## src/rtl/id_ex_stage.sv

```systemverilog
// ID/EX pipeline register with operand forwarding and load-use hazard detection.
// Forwarding and hazard logic are built only when FORWARDING_EN is defined.
module id_ex_stage #(
  parameter int XLEN = 32
) (
  input  logic            clk,
  input  logic            rst,
  input  logic [XLEN-1:0] rd1_d,
  input  logic [XLEN-1:0] rd2_d,
  input  logic [XLEN-1:0] imm_d,
  input  logic [XLEN-1:0] pc_d,
  input  logic [XLEN-1:0] pcplus4_d,
  input  logic [4:0]      rs1_d,
  input  logic [4:0]      rs2_d,
  input  logic [4:0]      rd_d,
  input  logic [2:0]      alucontrol_d,
  input  logic            alusrc_d,
  input  logic [5:0]      ctrl_d,
  input  logic            stall_e,
  input  logic            flush_e,
  input  logic [XLEN-1:0] aluresult_m,
  input  logic [XLEN-1:0] result_w,
  input  logic [4:0]      rd_m,
  input  logic [4:0]      rd_w,
  input  logic            regwrite_m,
  input  logic            regwrite_w,
  output logic [XLEN-1:0] srca_e,
  output logic [XLEN-1:0] srcb_e,
  output logic [2:0]      alucontrol_e,
  output logic [5:0]      ctrl_e,
  output logic [4:0]      rd_e,
  output logic [XLEN-1:0] writedata_e,
  output logic [XLEN-1:0] pc_e,
  output logic [XLEN-1:0] pcplus4_e,
  output logic [XLEN-1:0] pctarget_e,
  output logic [1:0]      fwd_a,
  output logic [1:0]      fwd_b,
  output logic            loaduse_stall
);

  logic [XLEN-1:0] rd1_e, rd2_e, imm_e;
  logic [4:0]      rs1_e, rs2_e;
  logic            alusrc_e;

  // Flush wins over stall so a stalled slot can still be turned into a bubble.
  always_ff @(posedge clk or posedge rst) begin
    if (rst) begin
      rd1_e        <= '0;
      rd2_e        <= '0;
      imm_e        <= '0;
      pc_e         <= '0;
      pcplus4_e    <= '0;
      rs1_e        <= '0;
      rs2_e        <= '0;
      rd_e         <= '0;
      alucontrol_e <= '0;
      alusrc_e     <= 1'b0;
      ctrl_e       <= '0;
    end else if (flush_e) begin
      rd1_e        <= '0;
      rd2_e        <= '0;
      imm_e        <= '0;
      pc_e         <= '0;
      pcplus4_e    <= '0;
      rs1_e        <= '0;
      rs2_e        <= '0;
      rd_e         <= '0;
      alucontrol_e <= '0;
      alusrc_e     <= 1'b0;
      ctrl_e       <= '0;
    end else if (!stall_e) begin
      rd1_e        <= rd1_d;
      rd2_e        <= rd2_d;
      imm_e        <= imm_d;
      pc_e         <= pc_d;
      pcplus4_e    <= pcplus4_d;
      rs1_e        <= rs1_d;
      rs2_e        <= rs2_d;
      rd_e         <= rd_d;
      alucontrol_e <= alucontrol_d;
      alusrc_e     <= alusrc_d;
      ctrl_e       <= ctrl_d;
    end
  end

  assign pctarget_e = pc_e + imm_e;
  assign srcb_e     = alusrc_e ? imm_e : writedata_e;

`ifdef FORWARDING_EN
  // MEM is checked first so the younger result wins on a double match.
  always_comb begin
    fwd_a = 2'b00;
    if (regwrite_m && (rd_m != 5'd0) && (rd_m == rs1_e))
      fwd_a = 2'b10;
    else if (regwrite_w && (rd_w != 5'd0) && (rd_w == rs1_e))
      fwd_a = 2'b01;
  end

  always_comb begin
    fwd_b = 2'b00;
    if (regwrite_m && (rd_m != 5'd0) && (rd_m == rs2_e))
      fwd_b = 2'b10;
    else if (regwrite_w && (rd_w != 5'd0) && (rd_w == rs2_e))
      fwd_b = 2'b01;
  end

  always_comb begin
    case (fwd_a)
      2'b10:   srca_e = aluresult_m;
      2'b01:   srca_e = result_w;
      default: srca_e = rd1_e;
    endcase
  end

  always_comb begin
    case (fwd_b)
      2'b10:   writedata_e = aluresult_m;
      2'b01:   writedata_e = result_w;
      default: writedata_e = rd2_e;
    endcase
  end

  // resultsrc == 01 marks a load whose data is not ready until after MEM.
  assign loaduse_stall = (ctrl_e[3:2] == 2'b01) && (rd_e != 5'd0) &&
                         ((rd_e == rs1_d) || (rd_e == rs2_d));
`else
  logic unused_fwd;

  assign fwd_a         = 2'b00;
  assign fwd_b         = 2'b00;
  assign srca_e        = rd1_e;
  assign writedata_e   = rd2_e;
  assign loaduse_stall = 1'b0;
  assign unused_fwd    = ^{aluresult_m, result_w, rd_m, rd_w, regwrite_m,
                           regwrite_w, rs1_e, rs2_e};
`endif

endmodule

```

## config.mk

```make
export PLATFORM = asap7
export DESIGN_NAME = id_ex_stage
export DESIGN_NICKNAME = d
export VERILOG_FILES = /design/src/rtl/id_ex_stage.sv
export SDC_FILE = /design/constraint.sdc
export NUM_CORES = 1
export LEC_CHECK = 0
export CORE_MARGIN = 1
export CORE_UTILIZATION = 34
export CORNER = BC
export DETAILED_ROUTE_END_ITERATION = 8
export DONT_BUFFER_PORTS = 1
export HOLD_SLACK_MARGIN = 8.0
export SLEW_MARGIN = 10
export SYNTH_ARGS = -nofsm -noshare
export SYNTH_HDL_FRONTEND = slang
export SYNTH_SLANG_ARGS = --single-unit
```

## constraint.sdc

```tcl
# times in ps, capacitances in fF
create_clock -name clk -period 724 [get_ports clk]
set_clock_uncertainty 10 [all_clocks]
set_input_delay 72.4 -clock clk [delete_from_list [all_inputs] [get_ports clk]]
set_output_delay 72.4 -clock clk [all_outputs]
set_load 1 [all_outputs]
```

# Word level (Yosys, flattened, before mapping)
# Index checks and enable logic that the tools add are counted.
dict set report totals {
  input_bits 265
  out_inout_bits 211
  regBits 175
  wordCells 30
}
dict set report classes {
  n_mux 19
  n_eq_ne 1
  addsub 1
}
# operator count
set ops {}
lappend ops {{$mux 32} 11}
lappend ops {{$add 32x32->32} 1}
lappend ops {{$mux 6} 2}
lappend ops {{$mux 5} 2}
lappend ops {{$mux 3} 2}
lappend ops {{$mux 1} 2}
lappend ops {{$ne 2x1->1 const B} 1}

# Longest topological paths before layout
# Gate-level depths: netlist (run 1).
dict set report logic_depth {
  depth_word 2
  mapped_depth 9
  depth_no_buf 9
}

# Worst setup path before layout (run 1)
# OpenSTA, ideal clock, no wires.
dict set report synth_timing {
  kind {register to output}
  startpoint {register pc_e[0]}
  endpoint {output pctarget_e[24]}
  required_time_ps 641.6
  t_arrival_ps 241.9
  slack_ps 399.7
  n_path_buf 0
  stages_incl_launch_ff 10
  path_cell_list {DFFASRHQNx1 > NOR2x1 > FAx1 > MAJx2 > OR4x1 > AO21x2 > OA221x2 > OA31x2 > OA21x2 > XNOR2x1}
}
dict set report synth_between {
  elab_chain_cells 1
}
# element line
set synth_lines {}
lappend synth_lines {{start: declaration} 33} ;# output logic [XLEN-1:0] pc_e,
lappend synth_lines {{start signal: assignment} 75} ;# pc_e <= pc_d;
lappend synth_lines {{$add 32x32->32} 86} ;# assign pctarget_e = pc_e + imm_e;
lappend synth_lines {{end: declaration} 35} ;# output logic [XLEN-1:0] pctarget_e,
# No other way between the ends.

# Final worst setup path (run 1)
dict set report layout_timing {
  startpoint {register pc_e[0]}
  endpoint {output pctarget_e[28]}
}
# The elaborated chain is that of the path after synthesis.

==> results of run 1 <==
cells by family (layout without fill, tap and decap cells):
family	count (synthesis)	after routing	share of synthesized area, %
flops	175	175	40.8
xor+xnor	64	64	6.37
fa+ha+maj	25	25	2.06
other cells	2	180	0.0538
buf+inv	252	339	8.19
compound gates	276	276	16.6
simple gates	480	480	25.9
timing repair:
item	4_1_cts	5_1_grt
resized for setup	0	0
setup endpoints to repair	0	0
hold buffers	67	55
endpoints found under the hold margin	67	55
sequential cells by signal, summed over array words and instances (netlist names):
name / cells
imm_e: 32
pc_e: 32
pcplus4_e: 32
srca_e: 32
writedata_e: 32
ctrl_e: 6
rd_e: 5
alucontrol_e: 3
alusrc_e: 1
routing by layer:
| metal | global-route usage, % | vias to the layer above | share of wire, % |
|---|---|---|---|
| M1 | - | 4255 | - |
| M2 | 17.7 | 6247 | 36 |
| M3 | 15.4 | 821 | 44 |
| M4 | 5.15 | 263 | 12 |
| M5 | 4.10 | 0 | 7.9 |
| M6 | 0 | 0 | 0 |
| M7 | 0 | - | 0 |
layout by cell type (no fill, tap or decap), types with 3 or more instances in the layout:
cell type	netlist	final
AOI21x1	3	3
AND4x1	7	7
INVx1	180	177
XOR2x2	40	40
OAI21x1	11	11
INVx5	0	3
OA21x2	53	53
TIELOx1	1	5
AND2x2	361	361
NOR2x1	8	8
BUFx2	69	123
NAND2x1	59	59
BUFx16f	0	17
MAJx2	24	24
OR4x1	4	4
TIEHIx1	1	175
BUFx8	0	3
XNOR2x1	6	6
AO21x1	186	186
INVx3	0	7
OA211x2	7	7
AO221x1	3	3
OR3x1	7	7
DFFASRHQNx1	175	175
OR2x2	33	33
XNOR2x2	17	17
how the worst min path moves through the flow:
| stage | start | endpoint |
|---|---|---|
| 3_3_place_gp | pcplus4_e[29] | pcplus4_e[29] |
| 4_1_cts | pc_d[25] | pc_e[25] |
| 5_1_grt | rd2_d[18] | writedata_e[18] |
| 3_5_place_dp | pcplus4_e[2] | pcplus4_e[2] |
| 6_report | rst | pcplus4_e[5] |
| 2_1_floorplan | pc_e[21] | pc_e[21] |
critical path, stage by stage, from the launching register on:
cell	delay (ps)
DFFASRHQNx1	53
NOR2x1	16
FAx1	23
MAJx2	28
OR4x1	31
AO21x2	23
OA221x2	28
OA31x2	24
OA21x2	21
XNOR2x1	16
stage by stage:
stage	hold WS (ps)	util, %
after global routing	8.12	39.6
final	11.5	39.6
after CTS	8.05	38.7
after detailed placement	64.1	36.1
after global placement	64.6	36.1
after floorplan	58.3	-
power breakdown:
group / leakage [uW] / total, uW / switching [uW] / internal [uW]
Clock: 0.00686 / 419 / 165 / 253
Sequential: 0.0186 / 279 / 18.5 / 261
Combinational: 0.0792 / 193 / 92.9 / 99.6
layout make-up:
class	instances	area share, %
clock inverters	10	0.601
well taps	160	2.50
repair buffers	127	5.19
flip-flops and latches	175	35.5
tie cells	180	4.22
inverters	180	4.26
clock buffers	22	3.32
multi-input cells	845	44.4
==> flow_summary.json, run 1 <==
{
  "outcome": "complete, no violations",
  "final_layout_size_suffix_gt1_share_pct": 45.8,
  "drt_pass1_iterations": 3,
  "start_util_pct": 34.5,
  "detailed_place.area_um2": 170,
  "worst_setup_path_endpoint": "pctarget_e[28]",
  "root_buffer": "BUFx8",
  "syn_area_um2": 163,
  "timing.fmax_mhz": 2430,
  "endpoint_kind": "primary output",
  "place.detailed.instances": 1544,
  "synth.lib_cells_used.distinct": 38,
  "worstRegToRegCells": 3,
  "arrival_ps": 329,
  "worstReg2RegEnd": "alusrc_e",
  "boundaryPins": 476,
  "fillCellCount": 2340,
  "final_hold_viol_count": 0,
  "min-delay-path-class": "input port to asynchronous set/reset pin",
  "synth.most_common_cell": "AND2x2",
  "cap_violations": 0,
  "grt_start_max_net_pins": 176,
  "drt-wirelength-per-cell_um": 2.41,
  "slew_headroom_pct": 23.1,
  "routed-wl-m3_um": 1790,
  "nNetsFinal": 1792,
  "grt_residual_overflow": 0,
  "fp.dieArea_um2": 570,
  "cts_post_setup_buffers_inserted": 0,
  "route.m4.wl_um": 502,
  "setup.worst_path.class": "flop to primary output",
  "pwr_density_cell_nw_per_um2": 4770,
  "yosys_warning_total": 1,
  "synth_cells": 1274,
  "vias_per_cell": 6.82,
  "setup_viol": 0,
  "clock-sinks": 175,
  "area_of_the_multi_input_gates_um2": 82.9,
  "async_reset_ff_share_pct": 100,
  "syn2layout_area_growth_pct": 14.8,
  "max-vdd-ir-drop_mv": 1.88,
  "area_taken_by_flip_flops_and_latches_um2": 66.3,
  "core.rowCount": 80,
  "drc": 0,
  "core_region_area_um2": 471,
  "r2r_slack_ps": 529,
  "postLayoutSetupSlackWorst_ps": 313,
  "dpl.hpwl_um": 3060,
  "synth_sequential_area_ratio_pct": 40.8,
  "final_design_area_no_fill_um2": 187,
  "critical_path.reg2reg.startpoint": "alusrc_e",
  "cts-buffers-inserted": 17,
  "clk_pin_slew_worst_paths_ps": 12,
  "critical_path_peak_fanout": 4,
  "worst_setup_timing_slack_at_the_placement_stage_ps": 378,
  "timing_max_transition_violations_final": 0,
  "tightest_slew_ps": 246,
  "via_count_of_the_first_global_routing_pass": 10300,
  "cellLeakagePower_uw": 0.105,
  "grt_first_pass_wirelength_um": 5860,
  "max-clock-path-buffers": 2,
  "cts-htree-levels": 4,
  "post-layout-total-power_uw": 890,
  "most_frequent_cells_after_synthesis": "361 x AND2x2, 186 x AO21x1, 180 x INVx1",
  "die_w_um": 23.9,
  "cts_tree": "built",
  "netlist.area_leader.share_pct": 40.8,
  "wirelength_m2_um": 1490,
  "synthDominantAreaCellType": "DFFASRHQNx1",
  "post_route_clock_period_utilization_pct": 56.8,
  "grt_setup_unrepaired": "false",
  "drt_first_iter_violations": 245,
  "synthFlopType": "DFFASRHQNx1",
  "post-route-min-period_ps": 411,
  "finish.cell_count_without_fillers": 1699,
  "clk-insertion-delay-late_ps": 60,
  "antenna_cells_inserted": 0,
  "post_syn_area_per_cell_um2": 0.128,
  "via_count": 11600,
  "place.port_buffers": 0,
  "critPathLaunch": "pc_e[0]",
  "ys_seq_elements": 175,
  "critPathLaunchType": "flop",
  "gpl.final_weighted_congestion": 0.567,
  "setup_total_negative_slack_ps": 0,
  "dieHeight_um": 23.9,
  "synth.top_cells.by_area": "DFFASRHQNx1 41%, AND2x2 19%, AO21x1 10%",
  "drt_wl_total_um": 4100,
  "antenna_violating_nets_post_route": 0,
  "required_ps": 642,
  "gr-usage-all-layers_pct": 8.52
}
(Power assumes the default switching activity.)
==> inputs of run 2 (changes only) <==
- clock period: 724 -> 380 ps (I/O delays scaled with it)
==> flow_summary.json, run 2 (synthesis results as in run 1) <==
{
  "nNetsFinal": 2213,
  "syn2layout_area_growth_pct": 33.6,
  "drc": 0,
  "wirelength_m2_um": 1550,
  "arrival_ps": 324,
  "clk_pin_slew_worst_paths_ps": 11,
  "route.m4.wl_um": 544,
  "drt_first_iter_violations": 294,
  "final_design_area_no_fill_um2": 217,
  "final_layout_size_suffix_gt1_share_pct": 57.6,
  "outcome": "complete, no violations",
  "min-delay-path-class": "input port to asynchronous set/reset pin",
  "drt_pass1_iterations": 4,
  "sequential_power_share_pct": 29.5,
  "clk-insertion-delay-late_ps": 61,
  "switchingPower_uw": 559,
  "detailed_place.area_um2": 171,
  "critPathLaunch": "pc_e[1]",
  "power_report.internal_total_uw": 1240,
  "max-vdd-ir-drop_mv": 3.67,
  "antenna_violating_nets_post_route": 0,
  "postLayoutSetupSlackWorst_ps": 8.38,
  "dieHeight_um": 23.9,
  "grt_first_pass_wirelength_um": 6420,
  "routed-wl-m3_um": 2130,
  "timing.fmax_mhz": 2690,
  "start_util_pct": 34.5,
  "vias_per_cell": 6.38,
  "layout_commonest_cell": "BUFx2",
  "clkPwrFrac_pct": 43.8,
  "critical_path.top_delay_family": "compound AO/OA/AOI/OAI gates",
  "post-route-min-period_ps": 372,
  "post_route_clock_period_utilization_pct": 97.8,
  "cts-htree-levels": 4,
  "grt_residual_overflow": 0,
  "net_switching_share_of_the_total_power_pct": 31.1,
  "via_count": 13500,
  "critical_path.cell_chain": "INVx1 > FAx1 > MAJx2 > OR4x1 > AO21x2 > OA221x2 > OA31x2 > OA21x2 > XNOR2x1",
  "drt-wirelength-per-cell_um": 2.13,
  "required_ps": 332,
  "max-clock-path-buffers": 2,
  "setup.worst_path.class": "flop to primary output",
  "antenna_cells_inserted": 0,
  "critPathMaxStageDelay_ps": 47,
  "root_buffer": "BUFx8",
  "die_w_um": 23.9,
  "endpoint_kind": "primary output",
  "clock-sinks": 175,
  "grt_setup_unrepaired": "true",
  "critical_path.reg2reg.startpoint": "pc_e[8]",
  "via_count_of_the_first_global_routing_pass": 11800,
  "cts_tree": "built",
  "gr-usage-all-layers_pct": 9.23,
  "place.port_buffers": 0,
  "final_hold_viol_count": 0,
  "boundaryPins": 476,
  "core.rowCount": 80,
  "cts-buffers-inserted": 17,
  "mostFrequentLayoutCells": "532 x BUFx2, 361 x AND2x2, 185 x AO21x1",
  "r2r_slack_ps": 203,
  "critPathLaunchType": "flop",
  "hold-worst-slack_ps": 9.32,
  "cellLeakagePower_uw": 0.125,
  "cap_violations": 0,
  "grt_start_max_net_pins": 176,
  "critPathBufInv": 1,
  "drt_wl_total_um": 4510,
  "worstRegToRegCells": 6,
  "worst_setup_timing_slack_at_the_placement_stage_ps": 68.8,
  "share_comb_of_total_power_pct": 26.7,
  "worstSetupPathDepth": 9,
  "timing_max_transition_violations_final": 0,
  "gpl.final_weighted_congestion": 0.559,
  "pwr_density_cell_nw_per_um2": 8270,
  "dpl.hpwl_um": 3160,
  "tightest_slew_ps": 239,
  "slew_headroom_pct": 25.4,
  "critical_path_peak_fanout": 4,
  "crit_path_top_delay_cell": "DFFASRHQNx1",
  "setup_viol": 0,
  "fp.dieArea_um2": 570,
  "core_region_area_um2": 471
}
run 2: cell types whose count changed in the layout (fill, tap and decap cells not counted), moves of 2 or more:
cell	before	now
BUFx2	123	532
BUFx3	2	10
INVx4	2	4
BUFx6f	2	7
run 2: stage by stage:
step | cells | power, uW | setup TNS, ps | utilization, %
after floorplan | 1452 | 856 | 0 | -
after global placement | 1552 | 877 | 0 | 36.3
after detailed placement | 1552 | 879 | 0 | 36.3
after CTS | 1903 | 1750 | 0 | 42.7
after global routing | 2120 | 1860 | -4.56 | 46.1
final | 2120 | 1800 | 0 | 46.1
run 2: power groups by stage:
stage / Clock, uW / Sequential [uW] / Combinational [uW]
2_1_floorplan: 0 / 534 / 321
3_3_place_gp: 0 / 540 / 338
3_5_place_dp: 0 / 540 / 339
4_1_cts: 800 / 531 / 421
5_1_grt: 824 / 533 / 503
6_report: 786 / 531 / 480
run 2: per-layer routing:
metal | vias to the layer above | global-route usage, % | share of wire, %
M1 | 5098 | - | -
M2 | 7248 | 19.0 | 34
M3 | 912 | 17.5 | 47
M4 | 268 | 4.77 | 12
M5 | 2 | 4.46 | 6.3
M6 | 0 | 0 | 0
M7 | - | 0 | 0
run 2: worst paths after layout:
check                            endpoint
max in group asynchronous       srca_e[5]
hold reg to reg                  pc_e[21]
min in group clk            pcplus4_e[24]
hold / removal             writedata_e[8]
setup reg to reg                  pc_e[8]
setup / recovery           pctarget_e[24]
run 2: worst register-to-register path: cells and delay by family, from the launching register on:
family | cells | stage delay, ps
buffers and inverters | 3 | 49
AO/OA/AOI/OAI | 1 | 11
AND/OR/NAND/NOR | 2 | 31
flip-flops | 1 | 63
run 2: area by class of cell:
cell class	count	area [um2]
tie cells	180	7.87
clock inverters	11	0.948
multi-input cells	845	82.9
repair buffers	548	40.6
flip-flops and latches	175	66.3
well taps	160	4.67
clock buffers	21	6.02
inverters	180	7.98
fillers	2327	254
run 2: what timing repair did:
| item | 4_1_cts | 5_1_grt |
|---|---|---|
| hold buffers | 319 | 212 |
| setup buffers | 0 | 5 |
| endpoints found under the hold margin | 208 | 73 |
| endpoints found under the setup margin | 2 | 3 |
| resized for setup | 1 | 1 |
| pin swaps | 0 | 0 |
==> inputs of run 3 (changes only) <==
- CORE_UTILIZATION: 34 -> 60
- PLACE_DENSITY: not set -> 0.78
==> flow_summary.json, run 3 (synthesis results as in run 1) <==
{
  "outcome": "complete, no violations",
  "min-delay-path-class": "input port to asynchronous set/reset pin",
  "setup_viol": 0,
  "max-clock-path-buffers": 2,
  "clock-sinks": 175,
  "antenna_cells_inserted": 0,
  "drt_wl_total_um": 4630,
  "cts-buffers-inserted": 17,
  "drt_pass1_iterations": 4,
  "start_util_pct": 61.1,
  "timing_max_transition_violations_final": 0,
  "setup_total_negative_slack_ps": 0,
  "fillCellCount": 1043,
  "grt_residual_overflow": 0,
  "syn2layout_area_growth_pct": 31.8,
  "endpoint_kind": "primary output",
  "core_region_area_um2": 266,
  "core.rowCount": 60,
  "vias_per_cell": 6.78,
  "mostFrequentLayoutCells": "531 x BUFx2, 361 x AND2x2, 186 x AO21x1",
  "critical_path.cell_chain": "INVx2 > FAx1 > MAJx2 > OR4x1 > AO21x2 > OA221x2 > OA31x2 > OA21x2 > XNOR2x1",
  "tightest_slew_ps": 302,
  "cts_tree": "built",
  "cellLeakagePower_uw": 0.122,
  "root_buffer": "BUFx4",
  "cts-htree-levels": 4,
  "layout.core_utilization_pct": 80.6,
  "critical_path.top_delay_family": "compound AO/OA/AOI/OAI gates",
  "layout_commonest_cell": "BUFx2",
  "dieHeight_um": 18.5,
  "m4_routing_resource_usage_after_global_routing_pct": 6.71,
  "busiest_layer_in_global_routing": "M2",
  "gpl.final_weighted_congestion": 0.572,
  "grt_util_m3_pct": 28.3,
  "nNetsFinal": 2206,
  "hold-worst-slack_ps": 5.75,
  "post_route_clock_period_utilization_pct": 98.2,
  "fp.dieArea_um2": 341,
  "die_w_um": 18.5,
  "critical_path_peak_fanout": 4,
  "crit_path_top_delay_cell": "DFFASRHQNx1",
  "final_layout_size_suffix_gt1_share_pct": 57.4,
  "clk-insertion-delay-late_ps": 62,
  "setup.worst_path.class": "flop to primary output",
  "drt-wirelength-per-cell_um": 2.23,
  "critPathBufInv": 1,
  "max-vdd-ir-drop_mv": 3.37,
  "gr-usage-all-layers_pct": 14.4,
  "dpl.hpwl_um": 2700,
  "via_count_of_the_first_global_routing_pass": 11900,
  "gr-usage-m2_pct": 29.9,
  "place.port_buffers": 0,
  "post-route-min-period_ps": 373,
  "post-layout-total-power_uw": 1620,
  "drt_first_iter_violations": 350,
  "boundaryPins": 476,
  "critPathMaxStageDelay_ps": 51,
  "grt_first_pass_wirelength_um": 6290,
  "required_ps": 332,
  "via_count": 14100,
  "clk_pin_slew_worst_paths_ps": 16,
  "critPathLaunchType": "flop",
  "timing.fmax_mhz": 2680,
  "arrival_ps": 325,
  "cap_violations": 0,
  "drc": 0,
  "slew_headroom_pct": 5.58,
  "grt_start_max_net_pins": 176,
  "antenna_violating_nets_post_route": 0,
  "pwr_density_cell_nw_per_um2": 7560,
  "final_hold_viol_count": 0
}
==> run 3: where the power goes <==
| part | internal (uW) | switching, uW | total (uW) |
|---|---|---|---|
| clock network | 297 | 310 | 607 |
| registers | 495 | 33.7 | 528 |
| logic | 270 | 216 | 486 |
==> run 3: cell type report <==
cell class	instances	area (um2)	share of cell area (%)
Multi-Input combinational cell	845	82.9	38.7
Sequential cell	175	66.3	30.9
Tap cell	120	3.50	1.63
Clock inverter	13	2.25	1.05
Tie cell	180	7.87	3.67
Inverter	180	7.99	3.73
Timing Repair Buffer	541	39.9	18.6
Clock buffer	19	3.67	1.71
==> run 3: per-stage QoR <==
| step | area (um2) | setup WS [ps] | cells |
|---|---|---|---|
| final | 214 | 6.76 | 2073 |
| after global routing | 214 | -1.39 | 2073 |
| after CTS | 198 | 2.66 | 1850 |
| after detailed placement | 170 | 71.7 | 1508 |
| after global placement | 170 | 74.6 | 1508 |
| after floorplan | 170 | 2.42 | 1452 |
==> run 3: layer usage <==
metal  wire length, um  vias up
M1                   -     5082
M4                 768      294
M2                1270     7225
M5                 303        2
M3                2290     1457
M6                   0        0
M7                   0        -
==> run 3: timing repair <==
item                                    4_1_cts  5_1_grt
setup buffers                                 0        3
endpoints found under the hold margin       206       74
endpoints found under the setup margin        0        4
hold buffers                                310      220
resized for setup                             0        2
==> run 3: worst paths after layout <==
| kind | startpoint | endpoint | slack [ps] | depth (start not counted) |
|---|---|---|---|---|
| max in group asynchronous | rst | imm_e[17] | 248 | 5 |
| min in group clk | pc_d[3] | pc_e[3] | 10 | 5 |
| hold reg to reg | pc_e[21] | pc_e[21] | 66 | 2 |
| hold / removal | rst | writedata_e[16] | 6 | 5 |
| setup / recovery | imm_e[1] | pctarget_e[24] | 7 | 9 |
| setup reg to reg | pc_e[8] | pc_e[8] | 202 | 6 |
==> run 3: worst register-to-register path: stages (launching register included) <==
cell	delay (ps)
DFFASRHQNx1	64
INVx1	23
AND2x2	17
AO21x1	11
BUFx2	13
AND2x2	14
BUFx2	13
